[config.mk]
export PLATFORM = asap7
export DESIGN_NAME = column_message_extractor
export DESIGN_NICKNAME = d
export VERILOG_FILES = /design/src/rtl/ldpc_fp_pkg.sv /design/src/rtl/fp32_subtractor.sv /design/src/rtl/column_message_extractor.sv
export SDC_FILE = /design/constraint.sdc
export NUM_CORES = 1
export LEC_CHECK = 0
export CAP_MARGIN = 20
export CORE_AREA = 1.2 1.2 33.2 33.4
export CORNER = BC
export CTS_CLUSTER_SIZE = 10
export DETAILED_ROUTE_END_ITERATION = 10
export DIE_AREA = 0 0 34.4 34.6
export DONT_BUFFER_PORTS = 1
export PLACE_DENSITY = 0.61
export SYNTH_ARGS = -nofsm -noshare
export SYNTH_HDL_FRONTEND = slang
export SYNTH_SLANG_ARGS = --single-unit
[constraint.sdc]
# times in ps, capacitances in fF
create_clock -name clk -period 1355 [get_ports clk]
set_input_delay 271 -clock clk [delete_from_list [all_inputs] [get_ports clk]]
set_output_delay 271 -clock clk [all_outputs]
set_load 1 [all_outputs]
[src/rtl/ldpc_fp_pkg.sv]
// Shared FP32 definitions for the LDPC soft-decision datapath:
// field widths, special encodings and the message-extractor FSM states.
package ldpc_fp_pkg;

  localparam int unsigned FP_SIGN_W = 1;
  localparam int unsigned FP_EXP_W  = 8;
  localparam int unsigned FP_MAN_W  = 23;
  localparam int unsigned FP_BIAS   = 127;

  localparam logic [31:0] FP_POS_ZERO = 32'h0000_0000;
  localparam logic [31:0] FP_POS_INF  = 32'h7F80_0000;

  typedef enum logic [2:0] {
    ST_IDLE,
    ST_S1,
    ST_S2,
    ST_S3,
    ST_FIN
  } state_t;

endpackage

[src/rtl/fp32_subtractor.sv]
// Combinational IEEE-754 single subtractor y = a - b, truncating, with
// denormal inputs/results flushed to zero and overflow saturating to infinity.
module fp32_subtractor
  import ldpc_fp_pkg::*;
(
  input  logic [31:0] a,
  input  logic [31:0] b,
  output logic [31:0] y
);

  logic              sa, sb, sl, ss;
  logic [7:0]        ea, eb, el, es;
  logic [23:0]       ma, mb, ml, ms;
  logic [7:0]        shamt;
  logic [26:0]       big_ext, small_ext, aligned;
  logic              sticky;
  logic [27:0]       res, norm;
  logic [4:0]        lz;
  logic signed [9:0] exp_r;

  always_comb begin
    sa = a[31];
    ea = a[30:FP_MAN_W];
    ma = (ea == '0) ? '0 : {1'b1, a[FP_MAN_W-1:0]};
    // a - b is computed as a + (-b)
    sb = ~b[31];
    eb = b[30:FP_MAN_W];
    mb = (eb == '0) ? '0 : {1'b1, b[FP_MAN_W-1:0]};

    if ({ea, ma} >= {eb, mb}) begin
      sl = sa; el = ea; ml = ma;
      ss = sb; es = eb; ms = mb;
    end else begin
      sl = sb; el = eb; ml = mb;
      ss = sa; es = ea; ms = ma;
    end

    // Three extra low bits; anything shifted further out folds into a sticky
    // LSB so that a truncated difference never exceeds the exact magnitude.
    shamt     = el - es;
    big_ext   = {ml, 3'b000};
    small_ext = {ms, 3'b000};
    if (shamt >= 8'd27) begin
      aligned = '0;
      sticky  = |small_ext;
    end else begin
      aligned = small_ext >> shamt;
      sticky  = |(small_ext & ~({27{1'b1}} << shamt));
    end
    aligned[0] = aligned[0] | sticky;

    if (sl == ss) res = {1'b0, big_ext} + {1'b0, aligned};
    else          res = {1'b0, big_ext} - {1'b0, aligned};

    lz = '0;
    for (int unsigned i = 0; i < 28; i++) begin
      if (res[i]) lz = 5'(27 - i);
    end
    norm  = res << lz;
    exp_r = $signed({2'b00, el}) + 10'sd1 - $signed({5'b00000, lz});

    if (res == '0)              y = FP_POS_ZERO;
    else if (exp_r <= 10'sd0)   y = {sl, 31'b0};
    else if (exp_r >= 10'sd255) y = {sl, FP_POS_INF[30:0]};
    else                        y = {sl, exp_r[7:0], norm[26:4]};
  end

endmodule

[src/rtl/column_message_extractor.sv]
// Derives the three variable-to-check messages qi = sum - ri of one column,
// one per cycle through a single shared FP32 subtractor.
module column_message_extractor
  import ldpc_fp_pkg::*;
(
  input  logic        clk,
  input  logic        rst,
  input  logic        start,
  input  logic [31:0] sum,
  input  logic [31:0] r1,
  input  logic [31:0] r2,
  input  logic [31:0] r3,
  output logic [31:0] q1,
  output logic [31:0] q2,
  output logic [31:0] q3,
  output logic        busy,
  output logic        done
);

  state_t      state;
  logic [31:0] lsum, lr1, lr2, lr3;
  logic [31:0] sub_b, diff;

  always_comb begin
    sub_b = '0;
    case (state)
      ST_S1:   sub_b = lr1;
      ST_S2:   sub_b = lr2;
      ST_S3:   sub_b = lr3;
      default: sub_b = '0;
    endcase
  end

  fp32_subtractor u_sub (
    .a (lsum),
    .b (sub_b),
    .y (diff)
  );

  // busy/done are registered alongside the state so they track it exactly
  always_ff @(posedge clk or posedge rst) begin
    if (rst) begin
      state <= ST_IDLE;
      lsum  <= FP_POS_ZERO;
      lr1   <= FP_POS_ZERO;
      lr2   <= FP_POS_ZERO;
      lr3   <= FP_POS_ZERO;
      q1    <= FP_POS_ZERO;
      q2    <= FP_POS_ZERO;
      q3    <= FP_POS_ZERO;
      busy  <= 1'b0;
      done  <= 1'b0;
    end else begin
      case (state)
        ST_IDLE: begin
          if (start) begin
            lsum  <= sum;
            lr1   <= r1;
            lr2   <= r2;
            lr3   <= r3;
            busy  <= 1'b1;
            state <= ST_S1;
          end
        end
        ST_S1: begin
          q1    <= diff;
          state <= ST_S2;
        end
        ST_S2: begin
          q2    <= diff;
          state <= ST_S3;
        end
        ST_S3: begin
          q3    <= diff;
          done  <= 1'b1;
          state <= ST_FIN;
        end
        ST_FIN: begin
          done  <= 1'b0;
          busy  <= 1'b0;
          state <= ST_IDLE;
        end
        default: begin
          done  <= 1'b0;
          busy  <= 1'b0;
          state <= ST_IDLE;
        end
      endcase
    end
  end

endmodule

# Word-level counts from Yosys, hierarchy flattened
# Cells that the tools add are included.
# op_classes
mux,48
eq_ne,5
n_shift,3
order_cmp,4
addsub,5
bitwise,5
reduce_logical,10
# ops
operator,n
$mux W5,28
$mux W24,4
$pmux W32 S3,1
$mux W31,2
$ge A32 B32 Y1,1
$mux W32,1
$add A27 B27 Y28,1
$logic_not A28 Y1,1
$mux W28,1
$shl A28 B5 Y27,1
$sub A27 B27 Y28,1
$and A27 B27 Y27,1
$mux W27,1
$not A27 Y27,1
$reduce_or A27 Y1,1
$shl A27 B8 Y27 const A,1
$shr A27 B8 Y27,1
$reduce_or A24 Y1,1
$logic_not A8 Y1,2
$mux W8,2
$pmux W3 S4,1
$ge A10 B9 Y1 const B,1
$le A10 B1 Y1 const B,1
$sub A10 B6 Y10,1
other kinds (15),23
# totals
inputBits,131
ff_bits,229
output_inout_bits,98
word_cells,90

# Longest topological paths before layout
# Gate-level depths: netlist (run 1).
# depth
word_depth,48
depth_mapped,46
mapped_depth_nobuf,35

# Hierarchy
# Synthesis (run 1) repeated with hierarchy kept, for this count alone.
# unflattened
cells_unflattened,2803
hier_area_um2,338.781
# modules_own_cells
mod,instances,cells_per_inst,area_each_um2,seq_area_each_um2
fp32_subtractor,1,1668,177.220,0.000
column_message_extractor,1,1135,161.561,86.809

# Worst setup path after synthesis (run 1)
# OpenSTA, ideal clock, no wires.
# synth_path
kind,flip-flop to flip-flop
start,register state[0]
end,register q3[8]
path_stages_with_launch,44
path_buffers,8
arrival_time_ps,1050.9
period_less_slack_ps,1056.6
t_required_ps,1349.3
setup_ps,5.7
slack_ps,298.4
cell_sequence,DFFASRHQNx1 -> BUFx6f -> BUFx6f -> NOR2x1 -> AND2x2 -> AO21x1 -> OR4x2 -> BUFx4f -> OAI21x1 -> AND5x2 -> AND5x2 -> AOI211x1 -> AO221x1 -> AO32x1 -> AOI211x1 -> AOI211x1 -> BUFx6f -> OA211x2 -> (+8 left out) -> AO211x2 -> AOI211x1 -> OA21x2 -> OA21x2 -> INVx1 -> BUFx2 -> FAx1 -> AND2x2 -> AO32x1 -> OA21x2 -> XNOR2x2 -> OR5x1 -> OR5x1 -> BUFx4f -> AND2x4 -> BUFx6f -> BUFx4f -> AO32x1
# synth_via
elab_chain_len,48
word_cells_on_any_way,66
cone_classes,add/sub: 5; order compare: 4; eq/ne: 4; shift: 3; mux: 42; bitwise: 4; reduce/logical: 4
# synth_rtl
element,line_no,text
"start, declared",column_message_extractor.sv:20,state_t state;
"start signal, assigned",column_message_extractor.sv:43,state <= ST_IDLE;
"start signal, assigned",column_message_extractor.sv:62,state <= ST_S1;
"start signal, assigned",column_message_extractor.sv:67,state <= ST_S2;
"$eq A3 B2 Y1, or another cell as far along","column_message_extractor.sv:26, column_message_extractor.sv:54",
$pmux W32 S3,column_message_extractor.sv:26,case (state)
$logic_not A8 Y1,fp32_subtractor.sv:28,"mb = (eb == '0) ? '0 : {1'b1, b[FP_MAN_W-1:0]};"
$mux W24,fp32_subtractor.sv:28,
$ge A32 B32 Y1,fp32_subtractor.sv:30,"if ({ea, ma} >= {eb, mb}) begin"
$mux W8,fp32_subtractor.sv:30,
$sub A8 B8 Y8,fp32_subtractor.sv:40,shamt = el - es;
$shl A27 B8 Y27,fp32_subtractor.sv:48,sticky = |(small_ext & ~({27{1'b1}} << shamt));
(+5 left out),-,
$sub A27 B27 Y28 / $add A27 B27 Y28 (equally long branches),"fp32_subtractor.sv:53, fp32_subtractor.sv:52",
$mux W28,fp32_subtractor.sv:52,"if (sl == ss) res = {1'b0, big_ext} + {1'b0, aligned};"
$mux W5 (28 in series),fp32_subtractor.sv:57,if (res[i]) lz = 5'(27 - i);
$sub A10 B6 Y10,fp32_subtractor.sv:60,"exp_r = $signed({2'b00, el}) + 10'sd1 - $signed({5'b00000, lz});"
$ge A10 B9 Y1,fp32_subtractor.sv:64,"else if (exp_r >= 10'sd255) y = {sl, FP_POS_INF[30:0]};"
$mux W31,fp32_subtractor.sv:64,
$mux W31,fp32_subtractor.sv:63,"else if (exp_r <= 10'sd0) y = {sl, 31'b0};"
$mux W32,fp32_subtractor.sv:62,if (res == '0) y = FP_POS_ZERO;
"end signal, assigned",column_message_extractor.sv:74,q3 <= diff;
"end, declared",column_message_extractor.sv:15,"output logic [31:0] q3,"
# Several ways; a longest one is shown, not always the timed one.
# A chain may end at the register's enable or synchronous reset.

# Worst setup path in the final report (run 1)
# layout_path
start,register state[0]
end,register q1[16]
# layout_via
elab_chain_len,48
word_cells_on_any_way,66
cone_classes,add/sub: 5; order compare: 4; eq/ne: 4; shift: 3; mux: 42; bitwise: 4; reduce/logical: 4
# layout_rtl
element,line_no,text
$eq A3 B2 Y1 / $eq A3 B1 Y1 (equally long branches),"column_message_extractor.sv:26, column_message_extractor.sv:54",
$pmux W32 S3,column_message_extractor.sv:26,
$logic_not A8 Y1,fp32_subtractor.sv:28,
$mux W24,fp32_subtractor.sv:28,
$ge A32 B32 Y1,fp32_subtractor.sv:30,
$mux W8,fp32_subtractor.sv:30,
$sub A8 B8 Y8,fp32_subtractor.sv:40,
$shl A27 B8 Y27,fp32_subtractor.sv:48,
(+5 left out),-,
$sub A27 B27 Y28 / $add A27 B27 Y28 (equally long branches),"fp32_subtractor.sv:53, fp32_subtractor.sv:52",
$mux W28,fp32_subtractor.sv:52,
$mux W5 (28 in series),fp32_subtractor.sv:57,
$sub A10 B6 Y10,fp32_subtractor.sv:60,
$ge A10 B9 Y1,fp32_subtractor.sv:64,
$mux W31,fp32_subtractor.sv:64,
$mux W31,fp32_subtractor.sv:63,
$mux W32,fp32_subtractor.sv:62,
"end signal, assigned",column_message_extractor.sv:66,q1 <= diff;
"end, declared",column_message_extractor.sv:13,"output logic [31:0] q1,"
# Several ways; a longest one is shown, not always the timed one.

==> metrics.cfg, run 1 <==
[placed_design]
dp_hpwl_um=7608
io_buffers=0
place.gp.congestion=0.6152
placed_cells=3135

[timing]
clock.fmax_ghz=0.7419
skew_ps=12.26
post-route-min-period_ps=1348
period_share=0.9948
hold_viol=0
slew_violations=0
final.setup.tns_ps=0
slew_headroom=0.2266
worst_pin_slew_ps=247.5
grt_setup_unrepaired=false
setup-violations-final=0

[setup_path]
cp-end-kind=flop
cp_slowest_cell=AOI211x1
max_stage_delay_ps=65
arrival_ps=1413
r2r_slack_ps=7
worst-setup-path-type=reg2reg
worstPathMaxFanout=93
required_ps=1420
startpoint_type=flop

[floorplan]
start_util=0.3491
die_w_um=34.40
rows=118
io_pins=229
coreArea_um2=1017
fp.dieH_um=34.60
die-area_um2=1190

[global_route]
grt_overflow=0
grt_pass1_wl_um=14230
grt_pass1_vias=23680
grt_max_degree=121
globalRouteTotalUtil=0.09328

[cts]
insertion_delay_ps=79
cts_root_buffer=BUFx8
path_clk_slew_ps=10
cts_tree=built
cts_max_level=1
cts-resized-gates=0
cts-hold-fix-buffers=0
cts_setup_buffers=0
numCtsBuffers=26
cts_buffer_depth=3
cts_sinks=229

[detailed_routing]
antenna_left=0
wl_per_cell_um=3.069
first_iter_violations=988
vias=28200
drcViolationCount=0
wl_um=9713
vias_per_cell=8.908
first_pass_iters=5

[job]
cap_violations=0

[synthesis]
netlist_instances=2788
ys_async_sr_fraction=1.000
synth_cell_types=50
seq_area_frac_synth=0.2445
synth-main-ff-cell=DFFASRHQNx1
ys_ff_latch=229
syn_area_per_cell_um2=0.1273
synth_area_um2=355.0
yosysWarnings=1

[outcome]
outcome=finished clean

[finish]
num_antenna_cells=0
stdcell_count=3165
fin_nets=3001
drive_gt1_frac=0.3294
areaGrowthSynthToFinish_pct=3.811

[hold_path]
min_path_type=reg2reg

==> cell type report <==
class                           instances  area, µm²
Multi-Input combinational cell       2162      243.1
Timing Repair Buffer                   27      3.062
Clock buffer                           27      7.975
Tap cell                              296      8.631
Tie cell                              229      10.02
Clock inverter                          1     0.3791
Fill cell                            4889      648.3
Sequential cell                       229      86.81
Inverter                              194      8.544
==> logic make-up (layout without fill, tap and decap cells) <==
logic type               count (synthesis)  count (layout)  share of synthesized area
flip-flops                             229             229                     0.2445
other                                    1             229                  0.0001232
AND/OR/NAND/NOR                        986             986                     0.2571
AO/OA/AOI/OAI                         1066            1066                     0.3812
XOR/XNOR                                66              66                    0.02982
adder cells (fa/ha/maj)                 44              44                    0.01647
buffers and inverters                  396             249                    0.07068
==> flip-flops by register name, summed over array words and instances, names as in the netlist <==
register and flops:
done 1, q1 32, lr2 32, lr1 32
state 3, q3 32, busy 1, lsum 32
q2 32, lr3 32
==> per-layer routing <==
metal,vias up,track usage,routed length (µm)
M7,-,0,0
M5,0,0.01278,207
M1,10210,-,-
M4,200,0.02533,1054
M6,0,0,0
M3,1819,0.1933,4784
M2,15970,0.2212,3667
==> cell usage in the layout (no fill, tap or decap), types with 10 or more instances in the layout <==
master	n
AND3x1	121
OR4x1	28
AO211x2	71
OA22x2	10
BUFx3	21
AND2x2	237
NOR3x1	12
OA211x2	103
DFFASRHQNx1	229
AO32x1	86
OA21x2	241
OAI22x1	25
INVx1	191
AOI221x1	12
XOR2x2	15
OA31x2	21
AO21x1	206
AOI22x1	13
XNOR2x2	51
OAI21x1	44
AO22x1	25
NAND3x1	21
BUFx16f	25
AO31x2	18
NAND2x1	257
AND4x1	48
OR2x2	52
MAJx2	43
TIEHIx1	229
AND5x1	12
AOI21x1	62
OR3x1	105
AOI211x1	40
NOR2x1	70
AO221x1	73
OR5x1	14
==> synth_stat cells (8+ instances only) <==
| library cell | instances | share of area |
|---|---|---|
| AND3x1 | 121 | 0.030 |
| OAI22x1 | 25 | 0.010 |
| OA31x2 | 21 | 0.013 |
| AO21x1 | 207 | 0.051 |
| NOR3x1 | 12 | 0.0054 |
| AOI22x1 | 13 | 0.0053 |
| XOR2x2 | 15 | 0.0068 |
| OR2x2 | 52 | 0.013 |
| BUFx6f | 8 | 0.0033 |
| BUFx3 | 13 | 0.0032 |
| AO32x1 | 86 | 0.028 |
| OAI21x1 | 44 | 0.014 |
| AO221x1 | 73 | 0.030 |
| AOI211x1 | 40 | 0.020 |
| AO211x2 | 71 | 0.047 |
| AO22x1 | 25 | 0.0092 |
| DFFASRHQNx1 | 229 | 0.24 |
| NAND3x1 | 21 | 0.0095 |
| OR5x1 | 14 | 0.0046 |
| NOR2x1 | 70 | 0.017 |
| AOI221x1 | 12 | 0.0069 |
| OR3x1 | 106 | 0.026 |
| AO31x2 | 18 | 0.012 |
| OR4x1 | 28 | 0.0080 |
| AND4x1 | 48 | 0.014 |
| AO33x2 | 8 | 0.0033 |
| NAND2x1 | 257 | 0.063 |
| OA21x2 | 241 | 0.069 |
| OA211x2 | 103 | 0.034 |
| OA22x2 | 10 | 0.0041 |
| AND2x2 | 237 | 0.058 |
| XNOR2x2 | 51 | 0.023 |
| BUFx4f | 22 | 0.0072 |
| AND5x1 | 12 | 0.0039 |
| BUFx2 | 155 | 0.032 |
| AOI21x1 | 62 | 0.020 |
| MAJx2 | 43 | 0.016 |
| INVx1 | 192 | 0.024 |
==> stage by stage <==
step                      utilization  hold slack (ps)  instance area (µm²)  worst slack (ps)
after detailed placement       0.3536            38.96                359.5             75.84
after global placement         0.3536            38.86                359.5             85.13
after CTS                      0.3618            39.19                367.9             69.52
final                          0.3624            39.10                368.5             7.035
after floorplan                     -            37.35                365.0             298.4
after global routing           0.3624            39.66                368.5             1.982
==> worst max-delay path, delay by kind of cell (launching register included) <==
kind            cells  cell delay, ps
compound gates     19             549
xor+xnor            1              22
fa+ha+maj           1              35
buf+inv             3             127
flops               1              47
simple gates       12             421
==> path summary, 6_finish.rpt <==
check,cells after the start,endpoint,from
max,36,q1[16]$_DFFE_PP0P_,state[0]$_DFFE_PP0P_
min,1,q1[26]$_DFFE_PP0P_,q1[26]$_DFFE_PP0P_
max reg2reg,36,q1[16]$_DFFE_PP0P_,state[0]$_DFFE_PP0P_
min reg2reg,1,q1[26]$_DFFE_PP0P_,q1[26]$_DFFE_PP0P_
max in group asynchronous,3,lsum[10]$_DFFE_PP0P_,rst
min in group asynchronous,1,lr2[31]$_DFFE_PP0P_,rst
Power of run 1 is not shown: default switching activity piles up to over one toggle a cycle in this logic, so the estimate is an artifact.
==> inputs of run 2 (changes only) <==
--- a/config.mk
+++ b/config.mk
@@ -6,13 +6,15 @@
 export NUM_CORES = 1
 export LEC_CHECK = 0
 export CAP_MARGIN = 20
-export CORE_AREA = 1.2 1.2 33.2 33.4
+export CORE_AREA = 1.2 1.2 32.5 32.7
 export CORNER = BC
 export CTS_CLUSTER_SIZE = 10
 export DETAILED_ROUTE_END_ITERATION = 10
-export DIE_AREA = 0 0 34.4 34.6
+export DIE_AREA = 0 0 33.7 33.9
 export DONT_BUFFER_PORTS = 1
 export PLACE_DENSITY = 0.61
 export SYNTH_ARGS = -nofsm -noshare
 export SYNTH_HDL_FRONTEND = slang
+export SYNTH_HIERARCHICAL = 1
+export SYNTH_MINIMUM_KEEP_SIZE = 0
 export SYNTH_SLANG_ARGS = --single-unit
==> metrics.cfg, run 2 <==
[floorplan]
start_util=0.3466  ; -0.002578
io_pins=229  ; unchanged
fp.dieH_um=33.90  ; -2.0%
coreArea_um2=977.6  ; -3.9%
die_w_um=33.70  ; -2.0%
rows=116  ; -1.7%
die-area_um2=1142  ; -4.0%

[setup_path]
worstPathMaxFanout=69  ; -26%
max_stage_delay_ps=63  ; -2 ps
cp-end-kind=flop
worst-setup-path-type=reg2reg
crit_start=state[0]$_DFFE_PP0P_
crit_path_frequent_cell=AO21x1
crit_cells=43  ; +19%
required_ps=1420  ; about the same
r2r_start=state[0]$_DFFE_PP0P_
cp_top_family=simple AND/OR/NAND/NOR gates
arrival_ps=1412  ; about the same
crit_end=q1[19]$_DFFE_PP0P_
path_buf_inv=7  ; +4
r2r_slack_ps=8  ; about the same
ff2ff_path_depth=43  ; +19%
r2r_end=q1[19]$_DFFE_PP0P_
startpoint_type=flop
cp_slowest_cell=OR5x1

[detailed_routing]
wl_per_cell_um=2.987  ; -2.7%
vias=27430  ; -2.7%
dr_wl_m4_um=988  ; -6.3%
wl_um=9559  ; -1.6%
drcViolationCount=0  ; unchanged
vias_per_cell=8.572  ; -3.8%
first_pass_iters=4  ; -1
first_iter_violations=594  ; -40%
dr_wl_m3_um=4652  ; -2.8%
wl_m2_um=3604  ; -1.7%
antenna_left=0  ; unchanged

[global_route]
grt_pass1_vias=22940  ; -3.1%
grt_pass1_wl_um=13830  ; -2.8%
grt_max_degree=109  ; -9.9%
grt_overflow=0  ; unchanged
globalRouteTotalUtil=0.09490  ; +0.001621

[timing]
whs_ps=39.45  ; +0.3515 ps
skew_ps=9.088  ; -3.167 ps
hold_viol=0  ; unchanged
slew_violations=0  ; unchanged
worst_pin_slew_ps=274.3  ; +26.80 ps
clock.fmax_ghz=0.7424  ; about the same
setup-violations-final=0  ; unchanged
slew_headroom=0.1429  ; -0.08374
period_share=0.9941  ; about the same
post-route-min-period_ps=1347  ; -0.9672 ps

[synthesis]
yosys.area.top_type=DFFASRHQNx1
seq_area_frac_synth=0.2562  ; +0.01170
synth_area_um2=338.8  ; -4.6%
synth_area_leaders=DFFASRHQNx1 (26%), OA21x2 (10%), OR2x2 (5.2%)
synth_cell_types=55  ; +10%
ys_async_sr_fraction=1.000  ; unchanged
synth_common_cells=OA21x2 (341), INVx1 (323), DFFASRHQNx1 (229), OR2x2 (200), AO21x1 (185)
synthMostInstantiatedCell=OA21x2
ys_ff_latch=229  ; unchanged
synth-main-ff-cell=DFFASRHQNx1
yosysWarnings=33  ; +32
syn_area_per_cell_um2=0.1209  ; -5.1%
netlist_instances=2803  ; +0.54%
synth_top_area_frac=0.2562  ; +0.01170

[finish]
layout_common_cells=OA21x2 (341), INVx1 (322), DFFASRHQNx1 (229), TIEHIx1 (229), OR2x2 (200)
areaGrowthSynthToFinish_pct=4.274
n_fill_cell=4759  ; -2.7%
drive_gt1_frac=0.3658  ; +0.03638
fin_util=0.3614  ; -0.001074
num_antenna_cells=0  ; unchanged
final_common_cell=OA21x2
fin_nets=3041  ; +1.3%

[placed_design]
place.gp.congestion=0.6206  ; +0.88%
dp_hpwl_um=7390  ; -2.9%
io_buffers=0  ; unchanged

[cts]
cts_max_level=1  ; unchanged
cts_root_buffer=BUFx8
cts-hold-fix-buffers=0  ; unchanged
cts_tree=built
path_clk_slew_ps=9  ; about the same
cts_buffer_depth=3  ; unchanged
insertion_delay_ps=75  ; -5 ps
cts_sinks=229  ; unchanged
numCtsBuffers=26  ; unchanged

[hold_path]
min_path_type=reg2reg
hold_start=q1[0]$_DFFE_PP0P_

[job]
cap_violations=0  ; unchanged

[outcome]
outcome=finished clean

==> run 2: cell count changes after synthesis, moves of 22 or more <==
cell,before,now
OR2x2,52,200
NAND2x1,257,110
INVx1,192,323
OA21x2,241,341
AND2x2,237,165
AO211x2,71,22
AO221x1,73,28
AND4x1,48,92
OR4x1,28,71
AO32x1,86,53
AOI211x1,40,16
AO21x1,207,185
BUFx6f,8,30
==> run 2: area by class of cell <==
| cell class | count | area [µm²] | share of cell area |
|---|---|---|---|
| clock buffers | 28 | 8.296 | 0.02348 |
| multi-input cells | 2049 | 220.6 | 0.6245 |
| inverters | 323 | 14.16 | 0.04008 |
| tie cells | 229 | 10.02 | 0.02835 |
| flip-flops and latches | 229 | 86.81 | 0.2457 |
| repair buffers | 51 | 4.870 | 0.01379 |
| well taps | 291 | 8.486 | 0.02402 |
==> run 2: logic make-up (layout without fill, tap and decap cells) <==
family | count (synthesis) | count (layout) | share of synthesized area
DFF | 229 | 229 | 0.2562
xor gates and xnor gates | 62 | 62 | 0.02952
buffers and inverters | 524 | 402 | 0.09292
other | 1 | 229 | 0.0001291
and+or+nand+nor | 980 | 980 | 0.2691
AOI/OAI and AO/OA | 965 | 965 | 0.3356
adders and majority gates | 42 | 42 | 0.01648
==> run 2: worst register-to-register path: cells and delay by family, from the launching register on <==
kind,cells,stage delay [ps]
and+or+nand+nor,16,546
AOI/OAI and AO/OA,19,531
buffers and inverters,7,167
adders and majority gates,1,50
DFF,1,48
==> run 2: layer usage <==
metal | vias up | GRT usage | part of all wire
M2 | 15420 | 0.2245 | 0.38
M3 | 1836 | 0.1931 | 0.49
M7 | - | 0 | 0
M6 | 0 | 0 | 0
M1 | 9952 | - | -
M5 | 0 | 0.01949 | 0.033
M4 | 221 | 0.02417 | 0.10
==> run 2: worst min-delay path by stage <==
stage	end	slack, ps	cells after the start
detailed placement	q1[0]$_DFFE_PP0P_	40	1
global placement	q1[0]$_DFFE_PP0P_	39	1
global route	q1[31]$_DFFE_PP0P_	41	1
finish	q1[0]$_DFFE_PP0P_	39	1
floorplan	q1[0]$_DFFE_PP0P_	38	1
CTS	q1[0]$_DFFE_PP0P_	40	1
==> run 2: through the flow <==
step / instance area [µm²] / setup WS [ps] / TNS, ps / std cells
6_report: 353.3 / 8.002 / 0 / 3200
4_1_cts: 352.6 / 8.376 / 0 / 3195
5_1_grt: 353.3 / -1.849 / -2.976 / 3200
2_1_floorplan: 348.8 / 169.4 / 0 / 3031
3_3_place_gp: 344.3 / 18.50 / 0 / 3167
3_5_place_dp: 344.3 / 7.658 / 0 / 3167
==> run 2: timing repair <==
action / CTS / global route
resized for setup: 0 / 1
setup buffers: 0 / 5
setup endpoints to repair: 0 / 90
Power of run 2 is left out for the same reason.
==> inputs of run 3 (changes only) <==
--- a/config.mk
+++ b/config.mk
@@ -6,11 +6,11 @@
 export NUM_CORES = 1
 export LEC_CHECK = 0
 export CAP_MARGIN = 20
-export CORE_AREA = 1.2 1.2 32.5 32.7
+export CORE_AREA = 1.2 1.2 29.2 36.3
 export CORNER = BC
 export CTS_CLUSTER_SIZE = 10
 export DETAILED_ROUTE_END_ITERATION = 10
-export DIE_AREA = 0 0 33.7 33.9
+export DIE_AREA = 0 0 30.4 37.5
 export DONT_BUFFER_PORTS = 1
 export PLACE_DENSITY = 0.61
 export SYNTH_ARGS = -nofsm -noshare
==> metrics.cfg, run 3 (synthesized netlist as in run 2, its figures left out) <==
[global_route]
grt_max_degree=102  ; -6.4%
grt_pass1_vias=23260  ; +1.4%
globalRouteTotalUtil=0.09701  ; +0.002111
grt_pass1_wl_um=14060  ; +1.6%
grt_overflow=0  ; unchanged

[cts]
cts_root_buffer=BUFx8
insertion_delay_ps=76  ; +2 ps
cts_sinks=229  ; unchanged
cts_tree=built
path_clk_slew_ps=9  ; about the same
cts_buffer_depth=3  ; unchanged
cts_max_level=1  ; unchanged
numCtsBuffers=26  ; unchanged

[timing]
worst_pin_slew_ps=260.9  ; -13.33 ps
period_share=0.9792  ; -0.01486
post-route-min-period_ps=1327  ; -20.14 ps
clock.fmax_ghz=0.7537  ; +1.5%
hold_viol=0  ; unchanged
skew_ps=10.84  ; +1.748 ps
final.setup.tns_ps=0  ; unchanged
whs_ps=39.70  ; +0.2467 ps
setup-violations-final=0  ; unchanged
worst_slack_ps=28.14  ; +20.14 ps
grt_setup_unrepaired=false
slew_headroom=0.1845  ; +0.04167
slew_violations=0  ; unchanged

[detailed_routing]
first_pass_iters=4  ; unchanged
first_iter_violations=832  ; +40%
wl_per_cell_um=2.981  ; -0.20%
vias=27460  ; +0.10%
drcViolationCount=0  ; unchanged
vias_per_cell=8.501  ; -0.83%
antenna_left=0  ; unchanged
wl_um=9629  ; +0.73%

[job]
cap_violations=0  ; unchanged

[setup_path]
max_stage_delay_ps=56  ; -7 ps
r2r_slack_ps=28  ; +20 ps
worst-setup-path-type=reg2reg
arrival_ps=1389  ; -23 ps
startpoint_type=flop
required_ps=1417  ; -3 ps
r2r_end=q1[27]$_DFFE_PP0P_
r2r_start=state[0]$_DFFE_PP0P_
ff2ff_path_depth=41  ; -4.7%
worstPathMaxFanout=63  ; -8.7%
cp_slowest_cell=OR4x1
cp-end-kind=flop

[finish]
layout_common_cells=OA21x2 (341), INVx1 (322), DFFASRHQNx1 (229), TIEHIx1 (229), OR2x2 (200)
fin_nets=3039  ; -0.066%
final_common_cell=OA21x2
num_antenna_cells=0  ; unchanged
n_fill_cell=4845  ; +1.8%
fin_util=0.3643  ; +0.002883
areaGrowthSynthToFinish_pct=4.549
regArea_um2=86.81  ; unchanged
drive_gt1_frac=0.3657  ; about the same
multiInputGateArea_um2=220.6  ; about the same

[placed_design]
dp_slack_ps=15.01  ; +7.354 ps
place.gp.congestion=0.6338  ; +2.1%
dp_hpwl_um=7433  ; +0.58%
io_buffers=0  ; unchanged

[floorplan]
io_pins=229  ; unchanged
rows=129  ; +11%
coreArea_um2=972.4  ; -0.53%
fp.dieH_um=37.50  ; +11%
die_w_um=30.40  ; -9.8%
start_util=0.3484  ; +0.001845
die-area_um2=1140  ; -0.21%

[hold_path]
min_to=q1[20]$_DFFE_PP0P_
min_path_type=reg2reg
min_path_cells=1  ; unchanged
hold_start=q1[20]$_DFFE_PP0P_

[outcome]
outcome=finished clean

run 3: cell count changes in the layout (fill, tap and decap cells not counted), sizes merged:
cell  delta
BUF      -2
run 3: repair_timing:
| action | in CTS | in global routing |
|---|---|---|
| endpoints found under the hold margin | 0 | 0 |
| setup buffers | 0 | 4 |
| hold buffers | 0 | 0 |
| endpoints found under the setup margin | 0 | 90 |
| gates resized for setup | 0 | 2 |
run 3: area by class of cell:
type                    count  share of cell area
clock buffers              28             0.02342
multi-input cells        2049              0.6227
repair buffers             49             0.01391
inverters                 323             0.03997
flip-flops and latches    229              0.2451
tie cells                 229             0.02828
well taps                 323             0.02659
run 3: layer usage:
metal,global-route usage,routed length (µm),vias to the layer above
M2,0.2182,3421,15430
M5,0.01972,331,6
M3,0.2098,4938,1854
M6,0,0,2
M7,0.0006328,7,-
M4,0.02069,930,219
M1,-,-,9946
run 3: through the flow:
stage / instance area, µm² / cells
after floorplan: 348.8 / 3031
after global placement: 345.2 / 3197
after detailed placement: 345.5 / 3198
after CTS: 353.8 / 3226
after global routing: 354.2 / 3230
final: 354.2 / 3230
run 3: how the worst max path moves through the flow:
stage | start | endpoint | slack [ps] | cells past startpoint
2_1_floorplan | state[0]$_DFFE_PP0P_ | q1[29]$_DFFE_PP0P_ | 169 | 47
5_1_grt | state[0]$_DFFE_PP0P_ | q1[27]$_DFFE_PP0P_ | 12 | 41
3_3_place_gp | state[1]$_DFFE_PP0P_ | q1[3]$_DFFE_PP0P_ | 24 | 41
3_5_place_dp | state[1]$_DFFE_PP0P_ | q1[3]$_DFFE_PP0P_ | 15 | 41
6_report | state[0]$_DFFE_PP0P_ | q1[27]$_DFFE_PP0P_ | 28 | 41
4_1_cts | state[1]$_DFFE_PP0P_ | q1[27]$_DFFE_PP0P_ | 13 | 41
run 3: critical path: cells and delay by family, from the launching register on:
family	cells	cell delay, ps
AO/OA/AOI/OAI	14	362
adder cells (fa/ha/maj)	1	32
flip-flops	1	45
buffers and inverters	5	97
XOR/XNOR	2	71
AND/OR/NAND/NOR	19	635
Power of run 3 is left out for the same reason.
